File: config.mk
export PLATFORM = asap7
export DESIGN_NAME = stopwatch_ctrl
export DESIGN_NICKNAME = d
export VERILOG_FILES = /design/src/rtl/stopwatch_ctrl.sv
export SDC_FILE = /design/constraint.sdc
export NUM_CORES = 1
export LEC_CHECK = 0
export ABC_AREA = 1
export BUFFER_PORTS_ARGS = -buffer_cell BUFx2_ASAP7_75t_R
export CAP_MARGIN = 20
export CORE_MARGIN = 2.5
export CORE_UTILIZATION = 50
export CORNER = BC
export CTS_CLUSTER_DIAMETER = 50
export CTS_CLUSTER_SIZE = 40
export DETAILED_ROUTE_END_ITERATION = 10
export GPL_ROUTABILITY_DRIVEN = 0
export PLACE_DENSITY = 0.74
export SLEW_MARGIN = 25
export SYNTH_ARGS = -nofsm -noshare
export SYNTH_HDL_FRONTEND = slang
export SYNTH_SLANG_ARGS = --single-unit
export TNS_END_PERCENT = 50
File: constraint.sdc
# times in ps, capacitances in fF
create_clock -name master_clk -period 200 [get_ports master_clk]
set_clock_uncertainty 10 [all_clocks]
set_input_delay 10 -clock master_clk [delete_from_list [all_inputs] [get_ports master_clk]]
set_output_delay 10 -clock master_clk [all_outputs]
set_load 2 [all_outputs]
File: src/rtl/stopwatch_ctrl.sv
// MM:SS stopwatch sequencer: input synchronizers, edge ticks, PAUSE/RUN/ADJUST FSM, BCD count.
// Define STOPWATCH_BLINK_EN to compile the adjust-mode digit blanking.
module stopwatch_ctrl #(
    parameter int MAX_MIN = 59,
    parameter int MAX_SEC = 59
) (
    input  logic       master_clk,
    input  logic       rst,
    input  logic       one_hz_clk,
    input  logic       two_hz_clk,
    input  logic       btn_pause,
    input  logic       btn_clr,
    input  logic       sw_adj,
    input  logic       sw_sel,
    output logic [3:0] min_tens,
    output logic [3:0] min_ones,
    output logic [3:0] sec_tens,
    output logic [3:0] sec_ones,
    output logic       running,
    output logic [3:0] blank,
    output logic [1:0] dbg_state   // 0 = PAUSE, 1 = RUN, 2 = ADJUST
);

    typedef enum logic [1:0] {
        ST_PAUSE  = 2'd0,
        ST_RUN    = 2'd1,
        ST_ADJUST = 2'd2
    } state_t;

    localparam logic [7:0] MAX_MIN_BCD = {4'(MAX_MIN / 10), 4'(MAX_MIN % 10)};
    localparam logic [7:0] MAX_SEC_BCD = {4'(MAX_SEC / 10), 4'(MAX_SEC % 10)};

    // Edge-detected inputs, bit order {clr, pause, two_hz, one_hz}.
    logic [3:0] w_edge_in;
    logic [3:0] r_edge_s1;
    logic [3:0] r_edge_s2;
    logic [3:0] r_edge_d;
    logic [3:0] r_tick;

    // Level-only inputs, bit order {sel, adj}.
    logic [1:0] w_lvl_in;
    logic [1:0] r_lvl_s1;
    logic [1:0] r_lvl_s2;

    logic w_tick1;
    logic w_tick2;
    logic w_pause_p;
    logic w_clr_p;
    logic w_adj;
    logic w_sel;

    state_t     r_state;
    state_t     w_state_nxt;
    logic [7:0] r_min;
    logic [7:0] r_sec;
    logic [7:0] w_min_nxt;
    logic [7:0] w_sec_nxt;
    logic       r_running;

    assign w_edge_in = {btn_clr, btn_pause, two_hz_clk, one_hz_clk};
    assign w_lvl_in  = {sw_sel, sw_adj};

    always_ff @(posedge master_clk) begin
        if (!rst) begin
            r_edge_s1 <= '0;
            r_edge_s2 <= '0;
            r_edge_d  <= '0;
            r_tick    <= '0;
            r_lvl_s1  <= '0;
            r_lvl_s2  <= '0;
        end else begin
            r_edge_s1 <= w_edge_in;
            r_edge_s2 <= r_edge_s1;
            r_edge_d  <= r_edge_s2;
            r_tick    <= r_edge_s2 & ~r_edge_d;
            r_lvl_s1  <= w_lvl_in;
            r_lvl_s2  <= r_lvl_s1;
        end
    end

    assign w_tick1   = r_tick[0];
    assign w_tick2   = r_tick[1];
    assign w_pause_p = r_tick[2];
    assign w_clr_p   = r_tick[3];
    assign w_adj     = r_lvl_s2[0];
    assign w_sel     = r_lvl_s2[1];

    // Two-digit BCD increment that wraps to 00 after the field maximum.
    function automatic logic [7:0] bcd_inc(input logic [7:0] val, input logic [7:0] max_bcd);
        logic [7:0] res;
        if (val == max_bcd) begin
            res = 8'h00;
        end else if (val[3:0] == 4'd9) begin
            res = {val[7:4] + 4'd1, 4'd0};
        end else begin
            res = {val[7:4], val[3:0] + 4'd1};
        end
        return res;
    endfunction

    always_ff @(posedge master_clk) begin
        if (!rst) begin
            r_state   <= ST_PAUSE;
            r_min     <= 8'h00;
            r_sec     <= 8'h00;
            r_running <= 1'b0;
        end else begin
            r_state   <= w_state_nxt;
            r_min     <= w_min_nxt;
            r_sec     <= w_sec_nxt;
            r_running <= (w_state_nxt == ST_RUN);
        end
    end

    // Clear outranks every transition; a transition or pause swallows a same-cycle tick.
    always_comb begin
        w_state_nxt = r_state;
        w_min_nxt   = r_min;
        w_sec_nxt   = r_sec;
        if (w_clr_p) begin
            w_min_nxt = 8'h00;
            w_sec_nxt = 8'h00;
            if (r_state == ST_RUN) begin
                w_state_nxt = ST_PAUSE;
            end
        end else begin
            case (r_state)
                ST_PAUSE: begin
                    if (w_adj) begin
                        w_state_nxt = ST_ADJUST;
                    end else if (w_pause_p) begin
                        w_state_nxt = ST_RUN;
                    end
                end
                ST_RUN: begin
                    if (w_adj) begin
                        w_state_nxt = ST_ADJUST;
                    end else if (w_pause_p) begin
                        w_state_nxt = ST_PAUSE;
                    end else if (w_tick1) begin
                        w_sec_nxt = bcd_inc(r_sec, MAX_SEC_BCD);
                        if (r_sec == MAX_SEC_BCD) begin
                            w_min_nxt = bcd_inc(r_min, MAX_MIN_BCD);
                        end
                    end
                end
                ST_ADJUST: begin
                    if (!w_adj) begin
                        w_state_nxt = ST_PAUSE;
                    end else if (w_tick2) begin
                        if (w_sel) begin
                            w_sec_nxt = bcd_inc(r_sec, MAX_SEC_BCD);
                        end else begin
                            w_min_nxt = bcd_inc(r_min, MAX_MIN_BCD);
                        end
                    end
                end
                default: begin
                    w_state_nxt = ST_PAUSE;
                end
            endcase
        end
    end

`ifdef STOPWATCH_BLINK_EN
    // Registered from the first sync stage so blank tracks the synced level in the same cycle.
    logic [3:0] r_blank;
    logic [3:0] w_blank_nxt;

    always_comb begin
        w_blank_nxt = 4'b0000;
        if (w_state_nxt == ST_ADJUST && r_edge_s1[1]) begin
            w_blank_nxt = r_lvl_s1[1] ? 4'b0011 : 4'b1100;
        end
    end

    always_ff @(posedge master_clk) begin
        if (!rst) begin
            r_blank <= 4'b0000;
        end else begin
            r_blank <= w_blank_nxt;
        end
    end

    assign blank = r_blank;
`else
    assign blank = 4'b0000;
`endif

    assign min_tens  = r_min[7:4];
    assign min_ones  = r_min[3:0];
    assign sec_tens  = r_sec[7:4];
    assign sec_ones  = r_sec[3:0];
    assign running   = r_running;
    assign dbg_state = r_state;

endmodule

File: asap7_excerpts/config.mk
# Excerpt of asap7/config.mk
# The design's config.mk overrides what is set with ?=.
export DONT_USE_CELLS          = *x1p*_ASAP7* *xp*_ASAP7*
export DONT_USE_CELLS          += SDF* ICG*
export MIN_ROUTING_LAYER       ?= M2
export MIN_CLK_ROUTING_LAYER   ?= M4
export MAX_ROUTING_LAYER       ?= M7
File: asap7_excerpts/tech.lef
# Excerpt of asap7/lef/asap7_tech_1x_201209.lef
LAYER M2
  TYPE ROUTING ;
  DIRECTION HORIZONTAL ;
  WIDTH 0.018 ;
  PITCH 0.045 0.036 ;
END M2
LAYER M3
  TYPE ROUTING ;
  DIRECTION VERTICAL ;
  PITCH 0.036 ;
  WIDTH 0.018 ;
END M3
LAYER M4
  TYPE ROUTING ;
  DIRECTION HORIZONTAL ;
  PITCH 0.048 ;
  WIDTH 0.024 ;
END M4
LAYER M5
  TYPE ROUTING ;
  DIRECTION VERTICAL ;
  PITCH 0.048 ;
  WIDTH 0.024 ;
END M5
LAYER M6
  TYPE ROUTING ;
  DIRECTION HORIZONTAL ;
  PITCH 0.064 ;
  WIDTH 0.032 ;
END M6
LAYER M7
  TYPE ROUTING ;
  DIRECTION VERTICAL ;
  PITCH 0.064 ;
  WIDTH 0.032 ;
  TYPE ROUTING ;
  DIRECTION VERTICAL ;
END M7
# Excerpt of asap7/lef/asap7sc7p5t_28_R_1x_220121a.lef
SITE asap7sc7p5t
  CLASS CORE ;
  SIZE 0.054 BY 0.270 ;
END asap7sc7p5t
File: asap7_excerpts/setRC.tcl
# Excerpt of asap7/setRC.tcl
# kohm/um and fF/um, for estimates until the routed wires are extracted.
set_layer_rc -layer M2 -resistance 4.62311E-02 -capacitance 1.84542E-01
set_layer_rc -layer M3 -resistance 3.63251E-02 -capacitance 1.53955E-01
set_layer_rc -layer M4 -resistance 2.03083E-02 -capacitance 1.89434E-01
set_layer_rc -layer M5 -resistance 1.93005E-02 -capacitance 1.71593E-01
set_layer_rc -layer M6 -resistance 1.18619E-02 -capacitance 1.76146E-01
set_layer_rc -layer M7 -resistance 1.25311E-02 -capacitance 1.47030E-01
set_wire_rc -signal -resistance 3.23151E-02 -capacitance 1.73323E-01
set_wire_rc -clock -resistance 5.13971E-02 -capacitance 1.44549E-01
File: asap7_excerpts/cells.lib
/* Excerpt of the cell library that the flow read, with its values unchanged. Cells: for some kinds
   of gate, the type with the most instances after synthesis (run 1). Some cells of the worst setup
   path after layout (run 1) are included. Some of that path's arcs have their delay table, with
   only the index points near the path's slews and loads. The other tables are samples, cut to their
   first index points. All files have the units and conditions of the first. Other cells, attributes
   and tables are omitted. */
/* asap7/lib/NLDM/asap7sc7p5t_INVBUF_RVT_FF_nldm_220122.lib.gz */
library (asap7sc7p5t_INVBUF_RVT_FF_nldm_211120) {
  delay_model : table_lookup;
  capacitive_load_unit (1,ff);
  leakage_power_unit : "1pW";
  time_unit : "1ps";
  voltage_unit : "1V";
  input_threshold_pct_fall : 50;
  input_threshold_pct_rise : 50;
  nom_temperature : 0;
  nom_voltage : 0.77;
  output_threshold_pct_fall : 50;
  output_threshold_pct_rise : 50;
  slew_lower_threshold_pct_fall : 10;
  slew_lower_threshold_pct_rise : 10;
  slew_upper_threshold_pct_fall : 90;
  slew_upper_threshold_pct_rise : 90;
  operating_conditions (PVT_0P77V_0C) {
    process : 1;
    temperature : 0;
    voltage : 0.77;
  }
  lu_table_template (delay_template_7x7_x1) {
    variable_1 : input_net_transition;
    variable_2 : total_output_net_capacitance;
  }
  cell (INVx1_ASAP7_75t_R) {
    area : 0.04374;
    leakage_power () {
      value : 32.6162;
    }
    pin (Y) {
      direction : output;
      function : "!A";
      max_capacitance : 46.08;
      timing () {
        related_pin : "A";
        timing_sense : negative_unate;
        timing_type : combinational;
        cell_fall (delay_template_7x7_x1) {
          index_1 ("20, 40, 80");
          index_2 ("2.88, 5.76");
          values ( \
            "14.3589, 21.2492", \
            "18.6943, 27.2499", \
            "24.021, 35.6269" \
          );
        }
      }
    }
    pin (A) {
      direction : input;
      capacitance : 0.683716;
    }
  }
}
/* asap7/lib/NLDM/asap7sc7p5t_OA_RVT_FF_nldm_211120.lib.gz */
library (asap7sc7p5t_OA_RVT_FF_nldm_211120) {
  lu_table_template (delay_template_7x7_x1) {
    variable_1 : input_net_transition;
    variable_2 : total_output_net_capacitance;
  }
  cell (OAI21x1_ASAP7_75t_R) {
    area : 0.11664;
    pin (Y) {
      direction : output;
      function : "(!A1 * !A2) + (!B)";
      max_capacitance : 46.08;
      timing () {
        related_pin : "A2";
        timing_sense : negative_unate;
        timing_type : combinational;
        cell_fall (delay_template_7x7_x1) {
          index_1 ("20, 40");
          index_2 ("0.72, 1.44, 2.88");
          values ( \
            "8.36556, 10.1542, 13.3661", \
            "10.1684, 12.3779, 16.1787" \
          );
        }
      }
    }
    pin (A1) {
      direction : input;
      capacitance : 1.23921;
    }
    pin (A2) {
      direction : input;
      capacitance : 1.07892;
    }
    pin (B) {
      direction : input;
      capacitance : 1.37889;
    }
  }
}
/* asap7/lib/NLDM/asap7sc7p5t_SIMPLE_RVT_FF_nldm_211120.lib.gz */
library (asap7sc7p5t_SIMPLE_RVT_FF_nldm_250407) {
  lu_table_template (delay_template_7x7) {
    variable_1 : input_net_transition;
    variable_2 : total_output_net_capacitance;
  }
  cell (NAND2x1_ASAP7_75t_R) {
    area : 0.08748;
    cell_leakage_power : 73.0228;
    leakage_power () {
      value : 73.0228;
    }
    pin (Y) {
      direction : output;
      function : "(!A) + (!B)";
      max_capacitance : 46.08;
    }
    pin (A) {
      direction : input;
      capacitance : 1.07898;
    }
    pin (B) {
      direction : input;
      capacitance : 1.08055;
    }
  }
  cell (NAND2x2_ASAP7_75t_R) {
    area : 0.1458;
    pin (Y) {
      direction : output;
      function : "(!A) + (!B)";
      max_capacitance : 92.16;
      timing () {
        related_pin : "B";
        timing_sense : negative_unate;
        timing_type : combinational;
        cell_rise (delay_template_7x7) {
          index_1 ("5, 10, 20, 40");
          index_2 ("1.44, 2.88, 5.76");
          values ( \
            "6.34255, 8.44249, 12.4331", \
            "7.92297, 10.0419, 14.0515", \
            "10.1703, 12.9648, 17.418", \
            "13.4707, 17.103, 22.9483" \
          );
        }
      }
    }
    pin (A) {
      direction : input;
      capacitance : 2.09909;
    }
    pin (B) {
      direction : input;
      capacitance : 2.22176;
    }
  }
  cell (NOR2x1_ASAP7_75t_R) {
    area : 0.08748;
    cell_leakage_power : 45.8729;
    leakage_power () {
      value : 45.8729;
    }
    pin (Y) {
      direction : output;
      function : "(!A * !B)";
      max_capacitance : 46.08;
    }
    pin (A) {
      direction : input;
      capacitance : 1.08944;
    }
    pin (B) {
      direction : input;
      capacitance : 1.10419;
    }
  }
  cell (NOR2x2_ASAP7_75t_R) {
    area : 0.1458;
    pin (Y) {
      direction : output;
      function : "(!A * !B)";
      max_capacitance : 92.16;
      timing () {
        related_pin : "B";
        timing_sense : negative_unate;
        timing_type : combinational;
        cell_fall (delay_template_7x7) {
          index_1 ("10, 20, 40");
          index_2 ("2.88, 5.76, 11.52, 23.04");
          values ( \
            "9.18673, 12.7118, 19.545, 33.0224", \
            "11.553, 15.7468, 22.679, 36.2024", \
            "14.6501, 20.1329, 28.7236, 42.6161" \
          );
        }
      }
    }
    pin (A) {
      direction : input;
      capacitance : 2.10831;
    }
    pin (B) {
      direction : input;
      capacitance : 2.22658;
    }
  }
}
/* asap7/lib/NLDM/asap7sc7p5t_SEQ_RVT_FF_nldm_220123.lib */
library (asap7sc7p5t_SEQ_RVT_FF_nldm_220123) {
  lu_table_template (delay_template_7x7) {
    variable_1 : input_net_transition;
    variable_2 : total_output_net_capacitance;
  }
  power_lut_template (passive_power_template_7x1) {
    variable_1 : input_transition_time;
  }
  cell (DFFHQNx1_ASAP7_75t_R) {
    area : 0.2916;
    leakage_power () {
      value : 150.698;
    }
    pin (QN) {
      direction : output;
      function : "IQN";
      max_capacitance : 46.08;
      timing () {
        related_pin : "CLK";
        timing_sense : non_unate;
        timing_type : rising_edge;
        cell_rise (delay_template_7x7) {
          index_1 ("10, 20, 40");
          index_2 ("0.72, 1.44, 2.88, 5.76");
          values ( \
            "35.3278, 38.6193, 44.0722, 53.2093", \
            "37.8917, 41.225, 46.6707, 55.7888", \
            "41.5975, 44.9369, 50.3807, 59.4977" \
          );
        }
      }
    }
    pin (CLK) {
      direction : input;
      capacitance : 0.52201;
      internal_power () {
        when : "(!D * !QN)";
        fall_power (passive_power_template_7x1) {
          index_1 ("5, 10, 20");
          values ( \
            "0.729938, 0.724046, 0.718802" \
          );
        }
      }
    }
    pin (D) {
      direction : input;
      capacitance : 0.62135;
    }
    ff (IQN,IQNN) {
      clocked_on : "CLK";
      next_state : "!D";
    }
  }
}
* Word-level counts from Yosys, hierarchy flattened
Index checks and enable logic that the tools add are counted.
Storage, ports and cells: register bits 39, bits of input ports 8, output and inout bits 23, logic and storage cells 64
Cells by class: $add $sub $neg 4, eq/ne operators 15, mux-type cells 27, bitwise logic cells 3, reduce and logical (&&, ||, !) cells 5
Operator list (number):
- $mux W8 | 17
- $pmux W8 S2 | 2
- $add A4 B1 Y4 const B | 4
- $eq A8 B7 Y1 const B | 2
- $mux W2 | 7
- $ne A2 B2 Y1 const B | 7
- $eq A4 B4 Y1 const B | 2
- $reduce_and A8 Y1 | 1
- $reduce_and A7 Y1 | 1
- $pmux W2 S3 | 1
- $and A4 B4 Y4 | 1
- $eq A2 B1 Y1 const B | 2
- $not A4 Y4 | 1
- $eq A2 B2 Y1 const B | 1
- $logic_not A2 Y1 | 1
- $ne A2 B1 Y1 const B | 1
- $reduce_bool A2 Y1 | 1
- $reduce_or A2 Y1 | 1
- $not A1 Y1 | 1

* Logic depth before layout (Yosys ltp)
Gate-level depths: netlist (run 1).
word-level depth 8, mapped depth 10, mapped depth without buffers 9

* Worst setup path before layout (run 1)
No wires, ideal clock.
kind flip-flop to flip-flop, start register r_state[1], in the netlist dbg_state[1], end register r_sec[2], setup time 15.1 ps, data arrival time 154.5 ps, required time 174.9 ps, path slack 20.4 ps, stages on the path, launching flop included 10, period minus slack after synthesis 179.6 ps, cells stage by stage DFFHQNx1 > BUFx6f > INVx6 > NOR2x2 > NAND2x2 > NAND2x2 > INVx3 > NAND2x2 > AND2x2 > OA21x2
Between the ends: longest elaborated chain between the ends 3, elaborated cells on any way between the ends 11, those cells by class 8 x eq/ne; 1 x mux; 2 x reduce/logical
Ends and longest elaborated chain:
- start: declaration | RTL line 52 | state_t r_state;
- start signal: assignment | RTL line 108 | r_state <= w_state_nxt;
- $eq A2 B2 Y1 / $eq A2 B1 Y1 (equally long branches) | RTL line 127 | case (r_state)
- $ne A2 B2 Y1 (no source line) / $reduce_bool A2 Y1 (equally long branches)
- $reduce_and A7 Y1 (no source line)
- end signal: assignment | RTL line 110 | r_sec <= w_sec_nxt;
- end: declaration | RTL line 55 | logic [7:0] r_sec;
Parallel ways exist; a longest one is shown, timed or not. A chain may end at the register's enable or synchronous reset.

* Final worst setup path (run 1)
start register r_lvl_s2[0], end register r_min[5]
Between the ends: longest elaborated chain between the ends 2, elaborated cells on any way between the ends 3, those cells by class 2 x eq/ne; 1 x reduce/logical
Ends and longest elaborated chain:
- start: declaration | RTL line 43 | logic [1:0] r_lvl_s2;
- start signal: assignment | RTL line 77 | r_lvl_s2 <= r_lvl_s1;
- $ne A2 B2 Y1 (no source line)
- $reduce_and A8 Y1 (no source line) *
- end signal: assignment | RTL line 109 | r_min <= w_min_nxt;
- end: declaration | RTL line 54 | logic [7:0] r_min;
Mark *: on every way between the ends. The rest lies on a longest branch, timed or not.

* Use of the excerpt's cells after synthesis (run 1)
Cells by type:
- DFFHQNx1 | number 39, total area 11.372 um^2
- NOR2x1 | number 24, total area 2.100 um^2
- INVx1 | number 24, total area 1.050 um^2
- NAND2x1 | number 20, total area 1.750 um^2
- OAI21x1 | number 10, total area 1.166 um^2
- NAND2x2 | number 5, total area 0.729 um^2
- NOR2x2 | number 4, total area 0.583 um^2
- other types (21) | number 94, total area 10.600 um^2
- total | number 220, total area 29.350 um^2

* Cell delays on the worst setup path of the routed design (run 1)
Loads are pin plus wire capacitance. Wire resistance can move a delay away from a plain table lookup.
Launch: kind flip-flop to flip-flop, launch clock arrival 39.4 ps
Arc by arc:
- DFFHQNx1 | timing arc CLK to QN, edge in and out rise to rise, wire delay to the input 0.0 ps, input transition 29.1 ps, fanout 3, load capacitance 2.67 fF, cell delay 47.4 ps
- INVx1 | timing arc A to Y, edge in and out rise to fall, wire delay to the input 0.1 ps, input transition 24.9 ps, fanout 3, load capacitance 3.45 fF, cell delay 16.7 ps
- NAND2x1 | timing arc A to Y, edge in and out fall to rise, wire delay to the input 0.4 ps, input transition 22.8 ps, fanout 1, load capacitance 2.26 fF, cell delay 17.7 ps
- NAND2x2 | timing arc B to Y, edge in and out rise to fall, wire delay to the input 0.2 ps, input transition 21.2 ps, fanout 1, load capacitance 2.32 fF, cell delay 9.2 ps
- NAND2x2 | timing arc B to Y, edge in and out fall to rise, wire delay to the input 0.2 ps, input transition 11.9 ps, fanout 3, load capacitance 5.73 fF, cell delay 14.5 ps
- NOR2x2 | timing arc B to Y, edge in and out rise to fall, wire delay to the input 0.3 ps, input transition 22.6 ps, fanout 9, load capacitance 10.73 fF, cell delay 22.0 ps
- NAND2x2 | timing arc B to Y, edge in and out fall to rise, wire delay to the input 1.0 ps, input transition 35.5 ps, fanout 4, load capacitance 5.05 fF, cell delay 20.1 ps
- OAI21x1 | timing arc A2 to Y, edge in and out rise to fall, wire delay to the input 0.4 ps, input transition 25.1 ps, fanout 1, load capacitance 1.40 fF, cell delay 10.6 ps
- AOI21x1 | timing arc A1 to Y, edge in and out fall to rise, wire delay to the input 0.1 ps, input transition 14.0 ps, fanout 1, load capacitance 0.89 fF, cell delay 9.1 ps
End of the path: data arrival time 209.7 ps, required time 219.0 ps, path slack 9.4 ps

==> metrics.txt, run 1 <==
crit end category register; status complete, no violations; aggregate routed wire length 451 µm; WL per Instance 1.36 µm; # setup viols final 0; Area Overhead vs Synth 19.7%; Hold Startpoint rst; setup TNS 0 ps; Die Width 12.7 µm; DP Wirelength 357 µm; Mapped Avg Cell Area 0.133 µm²; Main synth FF type DFFHQNx1; Power Density 15200 nW/µm²; Clk Latency, worst-skew pair 40 ps; Compound-Gate Fraction of Synth Area 12.7%; async set or reset register ratio after synthesis 0%; Crit Path Max Fanout 9; f_max 5250 MHz; CP required 219 ps; Crit-path slowest cell DFFHQNx1; H-tree depth 2; All-Layer GR Usage 3.62%; CP startpoint kind register; Tcrit/Tclk final 95.3%; starting density of the core 52.9%; XOR/XNOR Fraction of Synth Area 4.97%; Simple-Gate Fraction of Synth Area 34.2%; Adder-Cell Fraction of Synth Area 0%; minimum clock period 191 ps; Rows 27; Max VDD drop 0.00344 V; TritonCTS Buffers 5; DRT Pass-1 Iters 3; Layout fillers 293; CTS Buffer Depth 2; CTS Sinks 39; HP Class input port to register; largest net degree at the start of global routing 14; final cell count without fillers 331; num ports 31; Seq/Total Area, Yosys 38.7%; n_diodes 0; area of the mapped netlist 29.4 µm²; Fin. Hold Viols 0; Die Ht 12.7 µm; main combinational cell family by area after synthesis simple AND/OR/NAND/NOR gates; RSZ-0062 raised after global routing false; Buffers on Ports 26; worst path cell trace INVx1, NAND2x1, NAND2x2, NAND2x2, NOR2x2, NAND2x2, OAI21x1, AOI21x1; total power 0.534 mW; fin nets 284; Core Box Area 55.5 µm²; crit path DAT 210 ps; DRC violation count after routing 0; Reg clk slew, reported paths 29 ps; Yosys cell types 28; critical path class register to register; share of cells above drive strength 1 40.8%; maxcap violations 0; Yosys reg bits 39; cells after synthesis 220; crit-path most repeated cell NAND2x2; r2r startpoint r_lvl_s2[0]; remaining antenna violation count 0; Root Buffer BUFx2; Worst Setup SP r_lvl_s2[0]; die area 160 µm²; vias per inst 5.27; total gr overflow 0; Least-Margin Pin Slew 76.6 ps; CTS tree done; Synth Warn # 1; Lkg Pwr 22.6 nW; drt first-iter violations 63; Slew Viols, Final 0; global-route wire length before repair 773 µm; vias in the first global route 1740; largest stage delay on the critical path 47 ps; postcts setup bufs 0; Max-slew headroom 76.1%; Vias 1746; placed insts 303
-- critical path: cells and delay by family (launching register included) --
family / cells / cell delay [ps]
flip-flops: 1 / 47
AND/OR/NAND/NOR: 5 / 84
AO/OA/AOI/OAI: 2 / 20
buffers and inverters: 1 / 17
-- final timing paths --
| path | endpoint | slack [ps] | depth (start not counted) |
|---|---|---|---|
| max | r_min[5] | 9 | 8 |
| min | dbg_state[0] | 5 | 4 |
| max reg2reg | r_min[5] | 9 | 8 |
| min reg2reg | r_edge_s2[1] | 24 | 1 |
-- power breakdown --
group	internal (mW)	switching, mW
Combinational	0.0220	0.0288
Sequential	0.299	0.00395
Clock	0.0751	0.106
-- registers in the layout (all words and copies together) (netlist names) --
register	flops
r_lvl_s2	2
running	1
r_edge_d	4
r_edge_s1	4
r_min	8
r_edge_s2	4
dbg_state	2
r_tick	4
r_lvl_s1	2
r_sec	8
-- cell usage after synthesis (2+ instances only) --
library cell / count / area (µm²)
DFFHQNx1: 39 / 11.4
INVx1: 24 / 1.05
NOR2x1: 24 / 2.10
NAND2x1: 20 / 1.75
AND2x2: 17 / 1.49
NAND3x1: 15 / 2.41
AOI21x1: 14 / 1.63
OAI21x1: 10 / 1.17
AO21x1: 7 / 0.612
BUFx2: 7 / 0.510
INVx2: 7 / 0.408
XOR2x2: 6 / 0.962
NAND2x2: 5 / 0.729
AND3x1: 4 / 0.350
NOR2x2: 4 / 0.583
BUFx6f: 3 / 0.437
OA21x2: 2 / 0.204
XNOR2x2: 2 / 0.321
-- cells in the final DEF, fill, tap and decap left out, drive strengths merged --
| cell type | instances |
|---|---|
| OAI21 | 10 |
| TIELO | 4 |
| BUF | 62 |
| INV | 36 |
| XNOR2 | 2 |
| AOI21 | 14 |
| NOR3 | 1 |
| AND3 | 4 |
| NOR2 | 28 |
| OA21 | 2 |
| DFFHQN | 39 |
| AND2 | 17 |
| OR2 | 1 |
| AO21 | 7 |
| AND4 | 1 |
| AO32 | 1 |
| NAND3 | 16 |
| NAND2 | 25 |
| XOR2 | 7 |
-- area by class of cell --
cell class	count	area [µm²]	share of cell area (%)
multi-input cells	136	15.2	43.4
clock buffers	6	0.598	1.70
tie cells	4	0.175	0.498
flip-flops and latches	39	11.4	32.4
inverters	34	1.75	4.98
repair buffers	56	4.23	12.0
clock inverters	2	0.175	0.498
well taps	54	1.57	4.48
-- layer usage --
metal	wire length [µm]	track usage [%]
M2	174	7.07
M5	15	1.02
M4	40	2.15
M3	221	7.33
M6	0	0
M7	0	0
-- stage by stage --
step	utilization (%)	hold WS (ps)	cell area [µm²]	setup slack (ps)
finish	63.3	4.60	35.1	9.38
global route	63.3	2.60	35.1	0.535
CTS	63.3	2.94	35.1	4.18
detailed placement	59.2	14.0	32.9	7.05
global placement	59.2	13.8	32.9	9.57
floorplan	-	2.15	29.5	20.4
-- kinds of logic (layout without fill, tap and decap cells) --
logic type / after synthesis / in the layout
xor gates and xnor gates: 9 / 9
AOI/OAI and AO/OA: 34 / 34
DFF: 39 / 39
other: 1 / 4
and+or+nand+nor: 93 / 93
buffers and inverters: 44 / 98
-- repair_timing --
action / CTS / global route
endpoints found under the setup margin: 0 / 4
hold buffers: 20 / 0
resized for setup: 0 / 1
hold endpoints to repair: 9 / 0
(Power assumes the default switching activity.)
==> run 2: changes to the inputs <==
--- a/config.mk
+++ b/config.mk
@@ -8,14 +8,15 @@
 export ABC_AREA = 1
 export BUFFER_PORTS_ARGS = -buffer_cell BUFx2_ASAP7_75t_R
 export CAP_MARGIN = 20
+export CELL_PAD_IN_SITES_DETAIL_PLACEMENT = 2
+export CELL_PAD_IN_SITES_GLOBAL_PLACEMENT = 2
 export CORE_MARGIN = 2.5
-export CORE_UTILIZATION = 50
+export CORE_UTILIZATION = 38
 export CORNER = BC
-export CTS_CLUSTER_DIAMETER = 50
 export CTS_CLUSTER_SIZE = 40
 export DETAILED_ROUTE_END_ITERATION = 10
 export GPL_ROUTABILITY_DRIVEN = 0
-export PLACE_DENSITY = 0.74
+export PLACE_DENSITY = 0.83
 export SLEW_MARGIN = 25
 export SYNTH_ARGS = -nofsm -noshare
 export SYNTH_HDL_FRONTEND = slang
==> metrics.txt, run 2 (synthesized netlist as in run 1, its figures left out) <==
CTS tree done (unchanged); Max-slew headroom 75.8% (was 76.1%); crit path DAT 210 ps (about the same); aggregate routed wire length 599 µm (was 451 µm); num ports 31 (unchanged); Lkg Pwr 24.7 nW (was 22.6 nW); GR Util M3 8.91% (was 7.33%); Die Ht 13.8 µm (was 12.7 µm); DRT Pass-1 Iters 4 (was 3); commonest non-fill, non-tap cell in the layout BUFx2 (unchanged); final core occ 50.4% (was 63.3%); r2r startpoint r_lvl_s2[0] (unchanged); critical path class register to register (unchanged); Vias 1843 (was 1746); area of the multi-input gates 15.2 µm² (unchanged); Area Overhead vs Synth 25.8% (was 19.7%); die area 190 µm² (was 160 µm²); dpl ws -12.6 ps (was 7.05 ps); drt first-iter violations 32 (was 63); Root Buffer BUFx2 (unchanged); Power Density 17500 nW/µm² (was 15200 nW/µm²); TritonCTS Buffers 5 (unchanged); Crit Path Max Fanout 9 (unchanged); status complete, no violations (unchanged); # setup viols final 0 (unchanged); R2R Path End r_min[6] (was r_min[5]); vias per inst 5.28 (was 5.27); Reg clk slew, reported paths 34 ps (was 29 ps); Rows 31 (was 27); RSZ-0062 raised after global routing false (unchanged); global-route wire length before repair 955 µm (was 773 µm); Die Width 13.8 µm (was 12.7 µm); CTS Sinks 39 (unchanged); WL per Instance 1.72 µm (was 1.36 µm); hold path cells 5 (was 4); CP startpoint kind register (unchanged); Slew Viols, Final 0 (unchanged); crit end category register (unchanged); DRC violation count after routing 0 (unchanged); Core Box Area 73.2 µm² (was 55.5 µm²); DP Wirelength 442 µm (was 357 µm); Largest regs r_min: 8 flops, r_sec: 8 flops (unchanged); Hold Startpoint btn_pause (was rst); fin nets 294 (was 284); commonest cells after routing, fill and taps aside 51 x BUFx2, 38 x DFFHQNx1, 24 x INVx1, 24 x NOR2x1, 20 x NAND2x1 (unchanged); FF+latch area 11.4 µm² (unchanged); M4 GRT Util 2.01% (was 2.15%); largest net degree at the start of global routing 15 (was 14); Worst Hold End r_edge_s1[2] (was dbg_state[0]); remaining antenna violation count 0 (unchanged); HP Class input port to register (unchanged); Least-Margin Pin Slew 77.5 ps (was 76.6 ps); setup ws final 8.92 ps (was 9.38 ps); maxcap violations 0 (unchanged); total gr overflow 0 (unchanged); final cell count without fillers 349 (was 331); R2R Setup Slk 9 ps (about the same); Layout fillers 508 (was 293); GR peak layer M3 (unchanged); Fin. Hold Viols 0 (unchanged); M2 Usage GRT 6.83% (was 7.07%); CP required 219 ps (about the same); M4 wire len 42 µm (was 40 µm); starting density of the core 40.1% (was 52.9%); share of cells above drive strength 1 42.9% (was 40.8%); minimum clock period 191 ps (about the same); All-Layer GR Usage 3.93% (was 3.62%); n_diodes 0 (unchanged); vias in the first global route 1950 (was 1740); M3 WL 323 µm (was 221 µm); Buffers on Ports 26 (unchanged); Clk Latency, worst-skew pair 42 ps (was 40 ps); CTS Buffer Depth 2 (unchanged); R2R depth 8 (unchanged); M2 WL 216 µm (was 174 µm); placed insts 315 (was 303); H-tree depth 2 (unchanged); f_max 5230 MHz (was 5250 MHz); Max VDD drop 0.00535 V (was 0.00344 V); Tcrit/Tclk final 95.5% (was 95.3%)
-- run 2: cell types whose count changed in the layout (fill, tap and decap cells not counted), sizes merged --
cell  previous run  this run
BUF             62        73
INV             36        35
-- run 2: power by group --
part | leakage [nW] | internal, mW | switching, mW
sequential | 6.42 | 0.299 | 0.00405
clock | 1.23 | 0.172 | 0.115
combinational | 17.0 | 0.0259 | 0.0309
total | 24.7 | 0.497 | 0.150
-- run 2: routing by layer --
metal	vias to the layer above	share of wire (%)
M3	51	54
M6	0	0
M2	973	36
M5	0	2.7
M7	-	0
M1	798	-
M4	21	7.0
-- run 2: cell type report --
class,instances,area share (%)
Timing Repair Buffer,66,14.1
Clock buffer,7,3.36
Tie cell,4,0.474
Tap cell,62,4.90
Clock inverter,1,0.316
Multi-Input combinational cell,136,41.3
Inverter,34,4.74
Sequential cell,39,30.8
-- run 2: worst max-delay path by stage --
| stage | start | end |
|---|---|---|
| 2_1_floorplan | dbg_state[1] | r_sec[2] |
| 3_3_place_gp | dbg_state[1] | r_min[4] |
| 3_5_place_dp | dbg_state[1] | r_min[6] |
| 4_1_cts | dbg_state[1] | r_min[6] |
| 5_1_grt | r_lvl_s2[0] | r_min[6] |
| 6_report | r_lvl_s2[0] | r_min[6] |
-- run 2: through the flow --
step	total power, mW	hold slack, ps	instance area [µm²]	TNS, ps
after floorplan	0.351	2.15	29.5	0
after global placement	0.358	13.8	33.6	-28.6
after detailed placement	0.359	14.0	33.6	-49.2
after CTS	0.645	1.17	36.6	0
after global routing	0.662	0.0730	36.9	0
final	0.647	2.67	36.9	0
-- run 2: critical path, stage by stage, from the launching register on --
cell and delay (ps):
DFFHQNx1 49, INVx1 17, NAND2x1 18, NAND2x2 9, NAND2x2 15, NOR2x2 20
NAND2x2 19, OAI21x1 11, AOI21x1 9
-- run 2: repair_timing --
action,CTS,global route
setup endpoints to repair,4,4
hold buffers,20,0
gates resized for setup,0,1
hold endpoints to repair,9,0
setup buffers,2,4
pin swaps,1,0
